===== src/rtl/loader_pkg.sv =====
// Shared definitions for the instruction-memory loader: FSM states and
// framing constants of the serial load stream.
package loader_pkg;

  typedef enum logic [2:0] {
    IDLE,
    LEN_LO,
    LEN_HI,
    DATA,
    WRITE,
    DONE,
    ERR
  } state_t;

  // Width of the little-endian word-count header.
  localparam int HDR_WIDTH      = 16;
  // Stream bytes making up one instruction word.
  localparam int BYTES_PER_WORD = 4;
  localparam int WORD_WIDTH     = 32;

endpackage


===== src/rtl/word_assembler.sv =====
// Collects stream bytes into 32-bit little-endian words: the first byte of a
// word lands in bits [7:0] once all four bytes have been shifted in.
module word_assembler
  import loader_pkg::*;
(
  input  logic                  clk,
  input  logic                  rst,
  input  logic                  clear,
  input  logic                  shift_en,
  input  logic [7:0]            byte_in,
  output logic [WORD_WIDTH-1:0] word,
  output logic                  word_done
);

  logic [1:0]            cnt_reg;
  logic [WORD_WIDTH-1:0] word_reg;

  // Shift each accepted byte in from the top so the earliest byte ends lowest.
  always_ff @(posedge clk or negedge rst) begin
    if (!rst) begin
      cnt_reg  <= '0;
      word_reg <= '0;
    end else if (clear) begin
      cnt_reg  <= '0;
    end else if (shift_en) begin
      word_reg <= {byte_in, word_reg[WORD_WIDTH-1:8]};
      cnt_reg  <= cnt_reg + 2'd1;
    end
  end

  // The fourth byte is being accepted this cycle; the word is complete next cycle.
  always_comb begin
    word_done = shift_en && !clear && (cnt_reg == 2'(BYTES_PER_WORD - 1));
  end

  assign word = word_reg;

endmodule


===== src/rtl/imem_loader.sv =====
// Serial instruction-memory loader: receives a 16-bit word count followed by
// that many little-endian 32-bit words and writes them to consecutive
// addresses, holding the CPU in reset until the load completes.
module imem_loader
  import loader_pkg::*;
#(
  parameter int ADDR_WIDTH = 8
) (
  input  logic                  clk,
  input  logic                  rst,
  input  logic                  start,
  input  logic [7:0]            byte_in,
  input  logic                  byte_valid,
  output logic                  byte_ready,
  output logic                  wr_en,
  output logic [ADDR_WIDTH-1:0] wr_addr,
  output logic [31:0]           wr_data,
  output logic                  cpu_hold,
  output logic                  done,
  output logic                  err
);

  // One extra bit so an index of DEPTH can be compared without wrapping.
  localparam int IDX_WIDTH = ADDR_WIDTH + 1;
  localparam int DEPTH     = 1 << ADDR_WIDTH;

  state_t                 state_reg, state_next;
  logic [HDR_WIDTH-1:0]   len_reg, len_next;
  logic [IDX_WIDTH-1:0]   idx_reg, idx_next;
  logic [ADDR_WIDTH-1:0]  addr_hold_reg;
  logic [WORD_WIDTH-1:0]  data_hold_reg;

  logic                   accept;
  logic                   asm_clear;
  logic                   asm_shift;
  logic                   word_done;
  logic [WORD_WIDTH-1:0]  asm_word;
  logic [HDR_WIDTH-1:0]   hdr_word;
  logic [IDX_WIDTH-1:0]   idx_inc;

  assign accept   = byte_valid && byte_ready;
  assign hdr_word = {byte_in, len_reg[7:0]};
  assign idx_inc  = idx_reg + 1'b1;

  word_assembler u_asm (
    .clk       (clk),
    .rst       (rst),
    .clear     (asm_clear),
    .shift_en  (asm_shift),
    .byte_in   (byte_in),
    .word      (asm_word),
    .word_done (word_done)
  );

  // State, header and word-index registers.
  always_ff @(posedge clk or negedge rst) begin
    if (!rst) begin
      state_reg <= IDLE;
      len_reg   <= '0;
      idx_reg   <= '0;
    end else begin
      state_reg <= state_next;
      len_reg   <= len_next;
      idx_reg   <= idx_next;
    end
  end

  // Remember the last written address/data so the ports hold outside WRITE.
  always_ff @(posedge clk or negedge rst) begin
    if (!rst) begin
      addr_hold_reg <= '0;
      data_hold_reg <= '0;
    end else if (state_reg == WRITE) begin
      addr_hold_reg <= idx_reg[ADDR_WIDTH-1:0];
      data_hold_reg <= asm_word;
    end
  end

  // Next-state logic and per-state handshake/write strobes.
  always_comb begin
    state_next = state_reg;
    len_next   = len_reg;
    idx_next   = idx_reg;
    asm_clear  = 1'b0;
    asm_shift  = 1'b0;
    byte_ready = 1'b0;
    wr_en      = 1'b0;
    case (state_reg)
      IDLE, DONE: begin
        if (start) begin
          state_next = LEN_LO;
          asm_clear  = 1'b1;
        end
      end
      LEN_LO: begin
        byte_ready = 1'b1;
        if (accept) begin
          len_next[7:0] = byte_in;
          state_next    = LEN_HI;
        end
      end
      LEN_HI: begin
        byte_ready = 1'b1;
        if (accept) begin
          len_next = hdr_word;
          if (hdr_word == '0) begin
            state_next = DONE;
          end else if (32'(hdr_word) > 32'(DEPTH)) begin
            state_next = ERR;
          end else begin
            state_next = DATA;
            idx_next   = '0;
            asm_clear  = 1'b1;
          end
        end
      end
      DATA: begin
        byte_ready = 1'b1;
        asm_shift  = accept;
        if (word_done) begin
          state_next = WRITE;
        end
      end
      WRITE: begin
        wr_en    = 1'b1;
        idx_next = idx_inc;
        if (HDR_WIDTH'(idx_inc) == len_reg) begin
          state_next = DONE;
        end else begin
          state_next = DATA;
        end
      end
      ERR: begin
        // Drain the rest of a rejected stream so the source never stalls.
        byte_ready = 1'b1;
        if (start) begin
          state_next = LEN_LO;
          asm_clear  = 1'b1;
        end
      end
      default: state_next = IDLE;
    endcase
  end

  assign wr_addr  = (state_reg == WRITE) ? idx_reg[ADDR_WIDTH-1:0] : addr_hold_reg;
  assign wr_data  = (state_reg == WRITE) ? asm_word : data_hold_reg;
  assign cpu_hold = (state_reg != DONE);
  assign done     = (state_reg == DONE);
  assign err      = (state_reg == ERR);

endmodule


===== config.mk =====
export PLATFORM = ihp-sg13g2
export DESIGN_NAME = imem_loader
export DESIGN_NICKNAME = d
export VERILOG_FILES = /design/src/rtl/loader_pkg.sv /design/src/rtl/word_assembler.sv /design/src/rtl/imem_loader.sv
export SDC_FILE = /design/constraint.sdc
export NUM_CORES = 1
export LEC_CHECK = 0
export ABC_AREA = 1
export BUFFER_PORTS_ARGS = -buffer_cell sg13g2_buf_2
export CAP_MARGIN = 10
export CORE_ASPECT_RATIO = 1.1
export CORE_MARGIN = 24
export CORE_UTILIZATION = 48
export CTS_BUF_LIST = sg13g2_buf_4 sg13g2_buf_8
export CTS_CLUSTER_SIZE = 6
export DETAILED_ROUTE_END_ITERATION = 7
export PLACE_DENSITY_LB_ADDON = 0.12
export RECOVER_POWER = 50
export SYNTH_ARGS = -nofsm -noshare
export SYNTH_HDL_FRONTEND = slang
export SYNTH_SLANG_ARGS = --single-unit

===== constraint.sdc =====
create_clock -name clk -period 3.1 [get_ports clk]
set_input_delay 0.62 -clock clk [delete_from_list [all_inputs] [get_ports clk]]
set_output_delay 0.62 -clock clk [all_outputs]
set_load 0.05 [all_outputs]

===== ihp-sg13g2_excerpts/config.mk =====
# Excerpt of ihp-sg13g2/config.mk
# A value set with ?= is a default, which the design's own settings replace.
export DONT_USE_CELLS += \
sg13g2_lgcp_1 \
sg13g2_sighold \
sg13g2_slgcp_1 \
sg13g2_dfrbp_2
export IO_PLACER_V ?= Metal2
export IO_PLACER_H ?= Metal3
export CORE_MARGIN ?= 17.5
export PLACE_DENSITY ?= 0.65
export MIN_ROUTING_LAYER    ?= Metal2
export MAX_ROUTING_LAYER    ?= Metal5

===== ihp-sg13g2_excerpts/tech.lef =====
# Excerpt of ihp-sg13g2/lef/sg13g2_tech.lef
LAYER Metal1
  TYPE ROUTING ;
  DIRECTION HORIZONTAL ;
  PITCH 0.42 ;
  WIDTH 0.16 ;
END Metal1
LAYER Metal2
  TYPE ROUTING ;
  DIRECTION VERTICAL ;
  PITCH 0.48 ;
  WIDTH 0.20 ;
END Metal2
LAYER Metal3
  TYPE ROUTING ;
  DIRECTION HORIZONTAL ;
  PITCH 0.42 ;
  WIDTH 0.20 ;
END Metal3
LAYER Metal4
  TYPE ROUTING ;
  DIRECTION VERTICAL ;
  PITCH 0.48 ;
  WIDTH 0.20 ;
END Metal4
LAYER Metal5
  TYPE ROUTING ;
  DIRECTION HORIZONTAL ;
  PITCH 0.42 ;
  WIDTH 0.20 ;
END Metal5
# Excerpt of ihp-sg13g2/lef/sg13g2_stdcell.lef
SITE CoreSite
  CLASS CORE ;
  SIZE 0.48 BY 3.78 ;
END CoreSite

===== ihp-sg13g2_excerpts/setRC.tcl =====
# Excerpt of ihp-sg13g2/setRC.tcl
# kohm/um and pF/um, for estimates until the routed wires are extracted.
set_layer_rc -layer Metal2 -resistance 2.53519E-03 -capacitance 1.69121E-04
set_layer_rc -layer Metal3 -resistance 1.54329E-03 -capacitance 1.82832E-04
set_layer_rc -layer Metal4 -resistance 6.31424E-04 -capacitance 1.66454E-04
set_layer_rc -layer Metal5 -resistance 6.84051E-04 -capacitance 8.57431E-05
set_wire_rc -signal -resistance 2.07259E-03 -capacitance 1.73072E-04
set_wire_rc -clock -resistance 2.48603E-03 -capacitance 1.44812E-04

===== ihp-sg13g2_excerpts/cells.lib =====
/* An excerpt, not the whole library; the values are those that the flow read. Cells: for some kinds
   of gate, the type with the most total area after synthesis of the first run. It also covers part
   of the worst setup path after synthesis of the first run. Delay tables are given for some arcs of
   that path. Everything else is left out. */
/* ihp-sg13g2/lib/sg13g2_stdcell_typ_1p20V_25C.lib */
library (sg13g2_stdcell_typ_1p20V_25C) {
  delay_model : table_lookup;
  capacitive_load_unit (1,pf);
  leakage_power_unit : "1pW";
  time_unit : "1ns";
  voltage_unit : "1V";
  input_threshold_pct_fall : 50;
  input_threshold_pct_rise : 50;
  nom_temperature : 25;
  nom_voltage : 1.2;
  output_threshold_pct_fall : 50;
  output_threshold_pct_rise : 50;
  slew_lower_threshold_pct_fall : 20;
  slew_lower_threshold_pct_rise : 20;
  slew_upper_threshold_pct_fall : 80;
  slew_upper_threshold_pct_rise : 80;
  operating_conditions (sg13g2_stdcell_typ_1p20V_25C) {
    process : 1;
    temperature : 25;
    voltage : 1.2;
  }
  lu_table_template (TIMING_DELAY_7x7ds1) {
    variable_1 : input_net_transition;
    variable_2 : total_output_net_capacitance;
  }
  cell (sg13g2_buf_1) {
    area : 7.2576;
    pin (X) {
      direction : "output";
      function : "A";
      timing () {
        related_pin : "A";
        timing_sense : positive_unate;
        timing_type : combinational;
        cell_fall (TIMING_DELAY_7x7ds1) {
          index_1 ("0.0186, 0.0966, 0.174, 0.3294, 0.6408, 1.263, 2.5074");
          index_2 ("0.001, 0.0234, 0.039, 0.0648, 0.108, 0.18, 0.3");
          values ( \
            "0.0526983, 0.107891, 0.142774, 0.200168, 0.296146, 0.455843, 0.722237", \
            "0.0854813, 0.142136, 0.177085, 0.234525, 0.330515, 0.491617, 0.756459", \
            "0.105421, 0.163464, 0.198522, 0.256115, 0.352066, 0.511884, 0.778005", \
            "0.132725, 0.194589, 0.229552, 0.287209, 0.383192, 0.54323, 0.809102", \
            "0.16867, 0.237272, 0.27227, 0.32979, 0.425438, 0.585066, 0.851331", \
            "0.212305, 0.292907, 0.329177, 0.387075, 0.482603, 0.641712, 0.908017", \
            "0.262584, 0.362418, 0.402889, 0.463657, 0.559591, 0.719389, 0.985341" \
          );
        }
      }
    }
    pin (A) {
      direction : "input";
      capacitance : 0.00226339;
    }
  }
  cell (sg13g2_dfrbpq_1) {
    area : 48.9888;
    cell_leakage_power : 510.516;
    pin (Q) {
      direction : "output";
      function : "IQ";
      timing () {
        related_pin : "CLK";
        timing_sense : non_unate;
        timing_type : rising_edge;
        cell_fall (TIMING_DELAY_7x7ds1) {
          index_1 ("0.0186, 0.0966, 0.174, 0.3294, 0.6408, 1.263, 2.5074");
          index_2 ("0.001, 0.0234, 0.039, 0.0648, 0.108, 0.18, 0.3");
          values ( \
            "0.154285, 0.209118, 0.243731, 0.300859, 0.396453, 0.555453, 0.820278", \
            "0.191894, 0.246853, 0.281603, 0.338701, 0.434144, 0.593605, 0.857955", \
            "0.217177, 0.272107, 0.306819, 0.363899, 0.459339, 0.618299, 0.883161", \
            "0.253708, 0.308658, 0.343414, 0.400468, 0.495945, 0.654813, 0.919667", \
            "0.304544, 0.359502, 0.394272, 0.451322, 0.546755, 0.705678, 0.97054", \
            "0.373717, 0.428682, 0.463415, 0.520528, 0.615938, 0.774976, 1.03977", \
            "0.460282, 0.51517, 0.549932, 0.607023, 0.702482, 0.861511, 1.12629" \
          );
        }
      }
    }
    pin (CLK) {
      direction : "input";
      capacitance : 0.00276968;
    }
    pin (D) {
      direction : "input";
      capacitance : 0.00141962;
    }
    pin (RESET_B) {
      direction : "input";
      capacitance : 0.00508666;
    }
    ff (IQ,IQN) {
      clear : "RESET_B'";
      clocked_on : "CLK";
      next_state : "D";
    }
  }
  cell (sg13g2_inv_1) {
    area : 5.4432;
    cell_leakage_power : 63.0032;
    pin (Y) {
      direction : "output";
      function : "!(A)";
    }
    pin (A) {
      direction : "input";
      capacitance : 0.00286745;
    }
  }
  cell (sg13g2_nand2_1) {
    area : 7.2576;
    cell_leakage_power : 81.2456;
    pin (Y) {
      direction : "output";
      function : "!(A*B)";
    }
    pin (A) {
      direction : "input";
      capacitance : 0.00288593;
    }
    pin (B) {
      direction : "input";
      capacitance : 0.00297812;
    }
  }
  cell (sg13g2_o21ai_1) {
    area : 9.072;
    cell_leakage_power : 126.64;
    pin (Y) {
      direction : "output";
      function : "!((A1+A2)*B1)";
      timing () {
        related_pin : "A2";
        timing_sense : negative_unate;
        timing_type : combinational;
        cell_rise (TIMING_DELAY_7x7ds1) {
          index_1 ("0.0186, 0.0966, 0.174, 0.3294, 0.6408, 1.263, 2.5074");
          index_2 ("0.001, 0.0234, 0.039, 0.0648, 0.108, 0.18, 0.3");
          values ( \
            "0.0584838, 0.216364, 0.323736, 0.501108, 0.797254, 1.29094, 2.11355", \
            "0.0878974, 0.251992, 0.359716, 0.537206, 0.834034, 1.32767, 2.1505", \
            "0.108542, 0.286795, 0.394957, 0.572486, 0.869307, 1.3633, 2.186", \
            "0.138326, 0.351492, 0.466028, 0.646014, 0.942668, 1.43697, 2.25916", \
            "0.182284, 0.454787, 0.590403, 0.787454, 1.09313, 1.58775, 2.4096", \
            "0.246029, 0.602823, 0.773941, 1.01491, 1.36082, 1.8818, 2.7062", \
            "0.341258, 0.812032, 1.03885, 1.34698, 1.78162, 2.39048, 3.28783" \
          );
        }
      }
    }
    pin (A1) {
      direction : "input";
      capacitance : 0.00337155;
    }
    pin (A2) {
      direction : "input";
      capacitance : 0.0033406;
    }
    pin (B1) {
      direction : "input";
      capacitance : 0.00320963;
    }
  }
}

# --- Yosys cells after proc, flatten, opt, wreduce, memory -nomap -nowiden ---
# Cells that the tools add are included.
op_classes:
  add_sub_neg: 2
  n_mul: 0
  div_mod_pow: 0
  order_cmp: 1
  eq_ne: 15
  shifts: 0
  muxes: 26
  n_bitwise: 2
  reduce_logical: 15
op_table:
  columns: ["op", "n"]
  rows:
  - ["two-way mux 32 bit", 1]
  - ["two-way mux 9 bit", 3]
  - ["two-way mux 3 bit", 7]
  - ["case mux 9 bit (2 select lines)", 1]
  - ["== test 9 x 16 -> 1 bit", 1]
  - ["greater-than comparator 16 x 9 -> 1 bit (second input constant)", 1]
  - ["logical NOT 16 bit", 1]
  - ["two-way mux 8 bit", 2]
  - ["case mux 8 bit (2 select lines)", 1]
  - ["case mux 3 bit (5 select lines)", 1]
  - ["adder 9 x 1 -> 9 bit (second input constant)", 1]
  - ["== test 3 bit (second input constant)", 3]
  - ["inequality test 2 bit (second input constant)", 4]
  - ["AND reduction 4 bit", 2]
  - ["two-way mux 1 bit", 7]
  - ["== test 3 x 2 -> 1 bit (second input constant)", 2]
  - ["two-way mux 2 bit", 2]
  - ["inequality test 2 x 1 -> 1 bit (second input constant)", 2]
  - ["AND reduction 2 bit", 2]
  - ["nonzero test 2 bit", 2]
  - ["OR reduction 4 bit", 1]
  - ["== test 3 x 1 -> 1 bit (second input constant)", 1]
  - ["logical AND 1 bit", 3]
  - ["logical NOT 3 bit", 1]
  - ["8 further kinds", 9]
word_totals:
  ff_bits: 102
  latchBits: 0
  ramBits: 0
  romBits: 0
  out_inout_bits: 45
  wordCells: 69
  mem_count: 0

# --- Longest topological paths before layout ---
# Gate-level depths: netlist of the first run.
depth:
  ltp_word: 11
  depth_mapped: 13
  depth_no_buf: 13

# --- Modules after synthesis ---
# A second synthesis of the first run with hierarchy kept.
unflattened:
  cells_unflattened: 434
  hier_area_um2: 8048.6
by_module_without_submodules:
  columns: ["mod", "instances", "cells_per_inst", "area_each_um2"]
  rows:
  - ["imem_loader", 1, 299, 5535.7]
  - ["word_assembler", 1, 135, 2512.9]

# --- Worst setup path before layout of the first run ---
# OpenSTA, ideal clock, no wires.
synth_timing:
  path_kind: "register to output"
  startpoint: "register state_reg[1]"
  endpoint: "output port wr_data[10]"
  arrival_time_ns: 1.063
  slack_ns: 1.417
  stages_incl_launch_ff: 6
  n_path_buf: 2
  path_cell_list: "dfrbpq_1 -> nor2_1 -> nand2_1 -> buf_1 -> buf_1 -> o21ai_1"
synth_via:
  elab_chain_len: 2
synth_lines:
  columns: ["item", "line", "source"]
  rows:
  - ["from (decl)", "imem_loader.sv:27", "state_t state_reg, state_next;"]
  - ["from (signal assigned)", "imem_loader.sv:62", "state_reg <= state_next;"]
  - ["== test 3 bit", "imem_loader.sv:146", "assign wr_data = (state_reg == WRITE) ? asm_word : data_hold_reg;"]
  - ["two-way mux 32 bit", null, null]
  - ["to (decl)", "imem_loader.sv:17", "output logic [31:0] wr_data,"]
# Every way passes these cells.

# --- Worst setup path in the final report of the first run ---
layout_timing:
  startpoint: "register state_reg[2]"
  endpoint: "output port wr_data[30]"
# Same word-level chain as after synthesis.

# --- Use of the excerpt's cells after synthesis of the first run ---
synth_cells_by_type:
  columns: ["cell", "n", "total_area_um2"]
  rows:
  - ["dfrbpq_1", 102, 4996.9]
  - ["nand2_1", 111, 805.6]
  - ["o21ai_1", 83, 753.0]
  - ["inv_1", 57, 310.3]
  - ["buf_1", 18, 130.6]
  - ["other types (20)", 97, 1008.8]
  - ["total", 468, 8005.1]

# --- Worst setup path after synthesis of the first run, arc by arc ---
# OpenSTA, ideal clock, no wires.
synth_path_start:
  path_kind: "register to output"
  launch_clock_arrival_ns: 0.0000
synth_path_arcs:
  columns: ["cell", "arc", "edge_in_out", "in_slew_ns", "load_pF", "cell_delay_ns", "t_out_ns"]
  rows:
  - ["dfrbpq_1", "CLK -> Q", "rise -> fall", 0.0000, 0.0144, 0.1782, 0.1782]
  - ["nor2_1", "B -> Y", "fall -> rise", 0.0530, 0.0059, 0.0758, 0.2541]
  - ["nand2_1", "A -> Y", "rise -> fall", 0.0728, 0.0050, 0.0653, 0.3194]
  - ["buf_1", "A -> X", "fall -> fall", 0.0505, 0.0290, 0.1343, 0.4537]
  - ["buf_1", "A -> X", "fall -> fall", 0.0966, 0.0315, 0.1604, 0.6141]
  - ["o21ai_1", "A2 -> Y", "fall -> rise", 0.1045, 0.0514, 0.4487, 1.0628]
synth_capture:
  arrival_time_ns: 1.0628
  t_required_ns: 2.4800
  slack_ns: 1.4172

==> flow_summary.ini, run 1 <==
[sta]
min_period_ps = 2361
rsz0062_at_grt = no
hold_violations = 0
relSlewSlack = 0.8773
final.period_utilization = 0.7617
worst_pin_slew_ps = 307.6
setup_ws_ps = 738.8
max_freq_ghz = 0.4235
tns_ps = 0
maxSlewViolCount = 0
fanout_violations = 1
setup_violations = 0
skew_ps = 3.338

[hold_path]
hp-start = u_asm.word[23]
min_path_cells = 2
hold_class = reg -> reg

[route]
routed_wl_um = 13840
ant_nets = 0
first_pass_iters = 4
drt_iter0_markers = 144
drc = 0
vias = 3338
dr_wl_metal3_um = 5696
detail_route.wl_per_cell_um = 23.98
drt-metal2-wl_um = 8011
vias_per_cell = 5.785
wl_metal4_um = 128

[setup_path]
critPathCapture = wr_data[30]
startpoint = state_reg[2]
reg2reg_from = state_reg[0]
start_kind = register
crit_arrival_ps = 1740
r2r_cells = 9
crit_path_max_fanout = 8
critPathRequiredTime_ps = 2480
worstSetupPathType = reg -> out
reg2reg_to = u_asm.word[10]
regToRegSetupSlack_ps = 1530
cp-end-kind = output port

[power]
internal_power_w = 0.003533
switching_share = 0.3238
p_comb_frac = 0.330
total_leakage_power_nw = 487.3
p_per_area_nw_per_um2 = 571.8
seq_power_share = 0.531
ir_worst_vdd_uv = 7470
p_sw_w = 0.001692
p_clk_frac = 0.138

[status]
status = finished, violations left
violations = fanout limit

[global_routing]
grt_pass1_vias = 3431
grt_max_degree = 17
grt_pass1_wl_um = 22010
grt_antenna_before_repair = 0
overflow = 0
track_usage = 0.06162

[floorplan]
rows = 35
taps = 0
die_area_um2 = 31390
die_x_um = 171.1
io_pins = 57
core_area_um2 = 16260
dieHeight_um = 183.4
initial_utilization = 0.4924

[layout]
drive_gt1_frac = 0.1352
num-fill-cells = 912
antenna_cells = 0
nNetsFinal = 581
synthToLayoutAreaGrowth_pct = 14.17

[logic_synthesis]
synthFlopType = dfrbpq_1
syn_inst = 468
syn_nets = 480
yosys-top-cells-count = nand2_1, dfrbpq_1, o21ai_1
ys_seq_area_frac = 0.6242
ys_warn_count = 1
synth_top_area_share = 0.6242
netlist_area_um2 = 8005
syn_area_per_cell_um2 = 17.10
synth_cell_type_count = 25
ys_top_cells_by_area = dfrbpq_1, nand2_1, o21ai_1
synth_seq_cells = 102
synth.most_common_cell = nand2_1
yosys.area.top_type = dfrbpq_1

[clocking]
ctsResizeCount = 0
postCtsSetupRepairBufs = 0
cts_tree = done
numCtsBuffers = 17
clkTransAtPathRegs_ps = 40
h-tree-depth = 4
clock_latency_ps = 340
cts_sinks = 102
cts-root-buf = buf_4
ctsHoldBuffers = 0
clk_path_buf_depth = 2

[placed_design]
dpl.hpwl_um = 10960
dp_slack_ps = 1101
port_buffers = 56
gp_congestion = 0.4852

[run]
maxCapViolCount = 0
power groups by stage:
stage / logic [W] / clock network [W] / registers [W]
floorplan: 0.00126 / 0 / 0.00275
global placement: 0.00173 / 0 / 0.00279
detailed placement: 0.00175 / 0 / 0.00280
CTS: 0.00176 / 0.000734 / 0.00278
global route: 0.00190 / 0.000785 / 0.00282
finish: 0.00172 / 0.000724 / 0.00278
cell usage in the layout (no fill, tap or decap), types with 5 or more instances in the layout:
cell type / count
a21oi_1: 12
buf_1: 46
buf_2: 55
buf_8: 16
dfrbpq_1: 102
inv_1: 67
mux2_1: 8
nand2_1: 111
nand2b_1: 5
nand3_1: 16
nor2_1: 24
o21ai_1: 83
xnor2_1: 5
worst min path at each step:
stage                          end
CTS                 u_asm.word[15]
global placement    u_asm.word[14]
global route        u_asm.word[20]
finish              u_asm.word[15]
floorplan              len_reg[10]
detailed placement  u_asm.word[20]
routing by layer:
metal / up-vias / part of all wire / global-route usage
Metal5: - / 0 / 0
Metal3: 29 / 0.41 / 0.09136
Metal4: 0 / 0.0093 / 0
Metal1: 1803 / - / -
Metal2: 1506 / 0.58 / 0.1626
cell type report:
| type | instances | area (um^2) | area share |
|---|---|---|---|
| clock inverters | 10 | 54.43 | 0.005956 |
| inverters | 57 | 310.3 | 0.03395 |
| multi-input cells | 290 | 2553 | 0.2793 |
| repair buffers | 101 | 832.8 | 0.09113 |
| flip-flops and latches | 102 | 4997 | 0.5468 |
| clock buffers | 17 | 391.9 | 0.04288 |
worst max-delay path, cell delays in order, from the launching register on:
cell and delay [ps]:
dfrbpq_1 240, nand2_1 150, buf_1 190, buf_1 190, buf_1 150, buf_1 170
nand2_1 70, o21ai_1 60, buf_2 180
through the flow:
| step | hold WS [ps] | std cells | utilization | instance area [um^2] | power (W) |
|---|---|---|---|---|---|
| after detailed placement | 279.4 | 550 | 0.5348 | 8695 | 0.004551 |
| after CTS | 288.1 | 577 | 0.5623 | 9141 | 0.005274 |
| after global routing | 296.3 | 577 | 0.5622 | 9139 | 0.005507 |
| after global placement | 273.5 | 550 | 0.5348 | 8695 | 0.004527 |
| final | 285.6 | 577 | 0.5622 | 9139 | 0.005226 |
| after floorplan | 265.7 | 468 | - | 8005 | 0.004008 |
cells by family after synthesis:
family | Yosys count | synth area share
AO/OA/AOI/OAI | 98 | 0.1126
XOR/XNOR | 8 | 0.01451
buffers and inverters | 76 | 0.05689
flip-flops | 102 | 0.6242
multiplexers | 8 | 0.01813
AND/OR/NAND/NOR | 176 | 0.1736
Power figures use the tool's default switching activity.
==> run 2: changes to the inputs <==
--- a/config.mk
+++ b/config.mk
@@ -5,7 +5,7 @@
 export SDC_FILE = /design/constraint.sdc
 export NUM_CORES = 1
 export LEC_CHECK = 0
-export ABC_AREA = 1
+export ABC_AREA = 0
 export BUFFER_PORTS_ARGS = -buffer_cell sg13g2_buf_2
 export CAP_MARGIN = 10
 export CORE_ASPECT_RATIO = 1.1
==> constraint.sdc (replaced) <==
create_clock -name clk -period 2.45 [get_ports clk]
set_input_delay 0.49 -clock clk [delete_from_list [all_inputs] [get_ports clk]]
set_output_delay 0.49 -clock clk [all_outputs]
set_load 0.05 [all_outputs]
==> flow_summary.ini, run 2 <==
[floorplan]
die_x_um = 171.4
dieHeight_um = 183.7
rows = 35
initial_utilization = 0.4942
taps = 0
io_pins = 57
core_area_um2 = 16260
die_area_um2 = 31480

[hold_path]
hold_class = reg -> reg
min_path_cells = 1
hp-start = idx_reg[4]
hold_end = idx_reg[4]

[setup_path]
startpoint = state_reg[1]
cp-end-kind = output port
worstSetupPathType = reg -> out
regToRegSetupSlack_ps = 880
crit_path_max_fanout = 8
r2r_cells = 5
crit_arrival_ps = 1660
start_kind = register
reg2reg_from = state_reg[1]
reg2reg_to = u_asm.word[30]
critPathRequiredTime_ps = 1960

[clocking]
postCtsSetupRepairBufs = 0
h-tree-depth = 4
cts-root-buf = buf_4
clock_latency_ps = 330
cts_tree = done
cts_sinks = 102
ctsResizeCount = 0
clkTransAtPathRegs_ps = 40
numCtsBuffers = 17
ctsHoldBuffers = 0
clk_path_buf_depth = 2

[route]
detail_route.wl_per_cell_um = 29.31
first_pass_iters = 4
vias = 2697
drc = 0
vias_per_cell = 6.144
ant_nets = 0
drt_iter0_markers = 108
routed_wl_um = 12870

[logic_synthesis]
synth.most_common_cell = dfrbpq_1
ys_top_cells_by_area = dfrbpq_1, mux2_1, o21ai_1
syn_nets = 345
yosys.area.top_type = dfrbpq_1
syn_area_per_cell_um2 = 24.13
synth_top_area_share = 0.6220
ys_warn_count = 1
ys_seq_area_frac = 0.6220
syn_inst = 333
synthFlopType = dfrbpq_1
netlist_area_um2 = 8034
synth_cell_type_count = 29
synth_seq_cells = 102
yosys-top-cells-count = dfrbpq_1, mux2_1, o21ai_1

[global_routing]
use_metal3 = 0.09147
metal4_usage = 0
track_usage = 0.05739
overflow = 0
grt_pass1_wl_um = 20630
grt_max_degree = 17
grt_pass1_vias = 3087
gr-max-usage-layer = Metal2
grt_util_metal2 = 0.1434
grt_antenna_before_repair = 0

[placed_design]
placed_cells = 412
gp_congestion = 0.4842
port_buffers = 56
dpl.hpwl_um = 9787

[layout]
nNetsFinal = 443
drive_gt1_frac = 0.1708
layout_commonest_cell = dfrbpq_1
fin_util = 0.5588
antenna_cells = 0
layout_common_cells = dfrbpq_1, mux2_1, buf_2
fin_cells = 439
synthToLayoutAreaGrowth_pct = 13.08

[sta]
hold_ws_ps = 311.1
worst_pin_slew_ps = 360.4
fanout_violations = 1
maxSlewViolCount = 0
setup_violations = 0
max_freq_ghz = 0.4657
final.period_utilization = 0.8765
min_period_ps = 2147
skew_ps = 4.461
tns_ps = 0
rsz0062_at_grt = no
relSlewSlack = 0.8563
hold_violations = 0

[power]
p_per_area_nw_per_um2 = 740.8
ir_worst_vdd_uv = 16560
power.total_w = 0.006730
total_leakage_power_nw = 508.8

[status]
violations = fanout limit
status = finished, violations left

[run]
maxCapViolCount = 0
-- run 2: cell count changes in the layout (fill, tap and decap cells not counted), moves of 4 or more --
| cell | before | now |
|---|---|---|
| a21o_1 | 0 | 5 |
| buf_1 | 46 | 40 |
| inv_1 | 67 | 19 |
| mux2_1 | 8 | 89 |
| nand2_1 | 111 | 13 |
| nand3_1 | 16 | 3 |
| nor2_1 | 24 | 15 |
| o21ai_1 | 83 | 19 |
| xor2_1 | 3 | 7 |
-- run 2: layer usage --
metal | routed length [um] | vias up
Metal1 | - | 1464
Metal2 | 7136 | 1215
Metal3 | 5670 | 16
Metal4 | 60 | 2
Metal5 | 0 | -
-- run 2: power by group --
group	internal [W]	switching, W
registers	0.00332	0.000289
clock network	0.000505	0.000409
logic	0.000911	0.00129
total	0.00474	0.00199
-- run 2: final cells by class --
type,instances,area (um^2)
Sequential cell,102,4997
Multi-Input combinational cell,205,2789
Fill cell,830,7172
Timing Repair Buffer,96,803.8
Inverter,9,48.99
Clock buffer,17,391.9
Clock inverter,10,54.43
-- run 2: cell families (layout without fill, tap and decap cells) --
group,count (synthesis),count (layout),synth area share
flops,102,102,0.6220
mux,89,89,0.2010
simple gates,63,63,0.07317
compound gates,38,38,0.04674
buf+inv,26,132,0.03004
xor+xnor,15,15,0.02710
-- run 2: worst max-delay path, cell delays in order (launching register included) --
cell	delay (ps)
dfrbpq_1	270
nor2b_1	90
nand2b_1	100
buf_1	230
buf_1	260
mux2_1	230
buf_2	150
-- run 2: through the flow --
stage	worst slack [ps]	instance area, um^2
4_1_cts	355.3	9097
5_1_grt	140.6	9085
3_5_place_dp	680.4	8651
2_1_floorplan	744.8	8034
6_report	302.6	9085
3_3_place_gp	705.4	8651
-- run 2: worst max-delay path by stage --
stage                     cells after the start  slack, ps           to
final                                         6        300  wr_data[23]
after detailed placement                      8        680   idx_reg[4]
after floorplan                               6        740   wr_addr[0]
after global routing                          6        140  wr_data[23]
after global placement                        8        710   idx_reg[2]
after CTS                                     6        360  wr_data[23]
==> run 3: changes to the inputs <==
==> constraint.sdc (replaced) <==
create_clock -name clk -period 2.2 [get_ports clk]
set_input_delay 0.44 -clock clk [delete_from_list [all_inputs] [get_ports clk]]
set_output_delay 0.44 -clock clk [all_outputs]
set_load 0.05 [all_outputs]
==> flow_summary.ini, run 3 (synthesis gave the netlist of run 2 again) <==
[power]
total_leakage_power_nw = 502.5
p_per_area_nw_per_um2 = 825.2
internal_power_w = 0.005283
switching_share = 0.2950
p_comb_frac = 0.330
seq_power_share = 0.535
p_clk_frac = 0.135
ir_worst_vdd_uv = 7771
p_sw_w = 0.002210
power.total_w = 0.007494

[global_routing]
grt_pass1_vias = 3080
grt_antenna_before_repair = 0
track_usage = 0.05682
overflow = 0
grt_pass1_wl_um = 20190
grt_max_degree = 17

[setup_path]
regToRegSetupSlack_ps = 710
critPathBufInv = 3
critPathRequiredTime_ps = 1760
cp_top_family = buffers and inverters
worstSetupPathType = reg -> out
crit_arrival_ps = 1570
r2r_cells = 5
reg2reg_to = u_asm.word[28]
path_cells = nor2b_1 -> nand2b_2 -> buf_1 -> buf_4 -> mux2_1 -> buf_2
crit_path_max_fanout = 8
reg2reg_from = state_reg[0]
cp-end-kind = output port
cpPeakStageDelay_ps = 240
cp_slowest_cell = dfrbpq_1
start_kind = register

[route]
vias = 2748
detail_route.wl_per_cell_um = 29.17
ant_nets = 0
first_pass_iters = 4
routed_wl_um = 12750
drt_iter0_markers = 112
drc = 0
vias_per_cell = 6.288

[clocking]
clkTransAtPathRegs_ps = 40
cts_tree = done
numCtsBuffers = 17
cts-root-buf = buf_4
h-tree-depth = 4
cts_sinks = 102
clk_path_buf_depth = 2
postCtsSetupRepairBufs = 0
clock_latency_ps = 340

[run]
maxCapViolCount = 0

[layout]
drive_gt1_frac = 0.1808
seqCellArea_um2 = 4997
design_area_um2 = 9081
num-fill-cells = 857
multiInputGateArea_um2 = 2794
layout_common_cells = dfrbpq_1, mux2_1, buf_2
synthToLayoutAreaGrowth_pct = 13.03
nNetsFinal = 441
layout_commonest_cell = dfrbpq_1
antenna_cells = 0

[sta]
hold_violations = 0
hold_ws_ps = 292.8
min_period_ps = 2007
final.period_utilization = 0.9124
worst_pin_slew_ps = 420.1
rsz0062_at_grt = no
setup_ws_ps = 192.7
setup_violations = 0
skew_ps = 3.541
fanout_violations = 1
max_freq_ghz = 0.4982
tns_ps = 0
relSlewSlack = 0.8324
maxSlewViolCount = 0

[status]
violations = fanout limit
status = finished, violations left

[placed_design]
dpl.hpwl_um = 9675
port_buffers = 56
dp_slack_ps = 471.5
placed_area_um2 = 8651
gp_congestion = 0.4853

[hold_path]
hold_class = in -> reg
hold_end = len_reg[5]
min_path_cells = 3
hp-start = byte_in[5]

[floorplan]
rows = 35
die_area_um2 = 31480
taps = 0
die_x_um = 171.4
initial_utilization = 0.4942
dieHeight_um = 183.7
io_pins = 57
core_area_um2 = 16260
[run 3: what timing repair did]
| item | CTS | global route |
|---|---|---|
| endpoints found under the setup margin | 0 | 9 |
| hold buffers | 0 | 0 |
| gates resized for setup | 0 | 1 |
[run 3: worst min-delay path, stage by stage]
cell and delay, ps:
buf_2 80, nand2_1 40, o21ai_1 40
[run 3: worst max-delay path by stage]
| stage | startpoint | to | slack (ps) | depth (start not counted) |
|---|---|---|---|---|
| floorplan | state_reg[2] | wr_addr[0] | 540 | 6 |
| global placement | state_reg[1] | wr_data[4] | 500 | 6 |
| detailed placement | state_reg[1] | wr_data[7] | 470 | 6 |
| CTS | state_reg[1] | wr_data[7] | 100 | 6 |
| global route | state_reg[1] | wr_data[31] | 40 | 6 |
| finish | state_reg[1] | wr_data[31] | 190 | 6 |
[run 3: through the flow]
stage / std cells / utilization
6_report: 437 / 0.5586
5_1_grt: 437 / 0.5586
4_1_cts: 437 / 0.5596
3_5_place_dp: 410 / 0.5321
3_3_place_gp: 410 / 0.5321
2_1_floorplan: 333 / -
[run 3: power groups by stage]
stage / registers, W / logic, W / clock network (W)
floorplan: 0.00394 / 0.00194 / 0
global placement: 0.00404 / 0.00248 / 0
detailed placement: 0.00404 / 0.00251 / 0
CTS: 0.00402 / 0.00252 / 0.00104
global route: 0.00409 / 0.00268 / 0.00110
finish: 0.00401 / 0.00247 / 0.00101
[run 3: final cells by class]
type | count | share of cell area
flip-flops and latches | 102 | 0.5503
repair buffers | 94 | 0.08751
clock buffers | 17 | 0.04316
inverters | 9 | 0.005395
clock inverters | 10 | 0.005994
multi-input cells | 205 | 0.3077
[run 3: layer usage]
layer	global-route usage	vias to the layer above	wire, um
Metal1	-	1458	-
Metal2	0.1440	1269	7115
Metal3	0.08901	21	5534
Metal4	0	0	97
Metal5	0	-	0
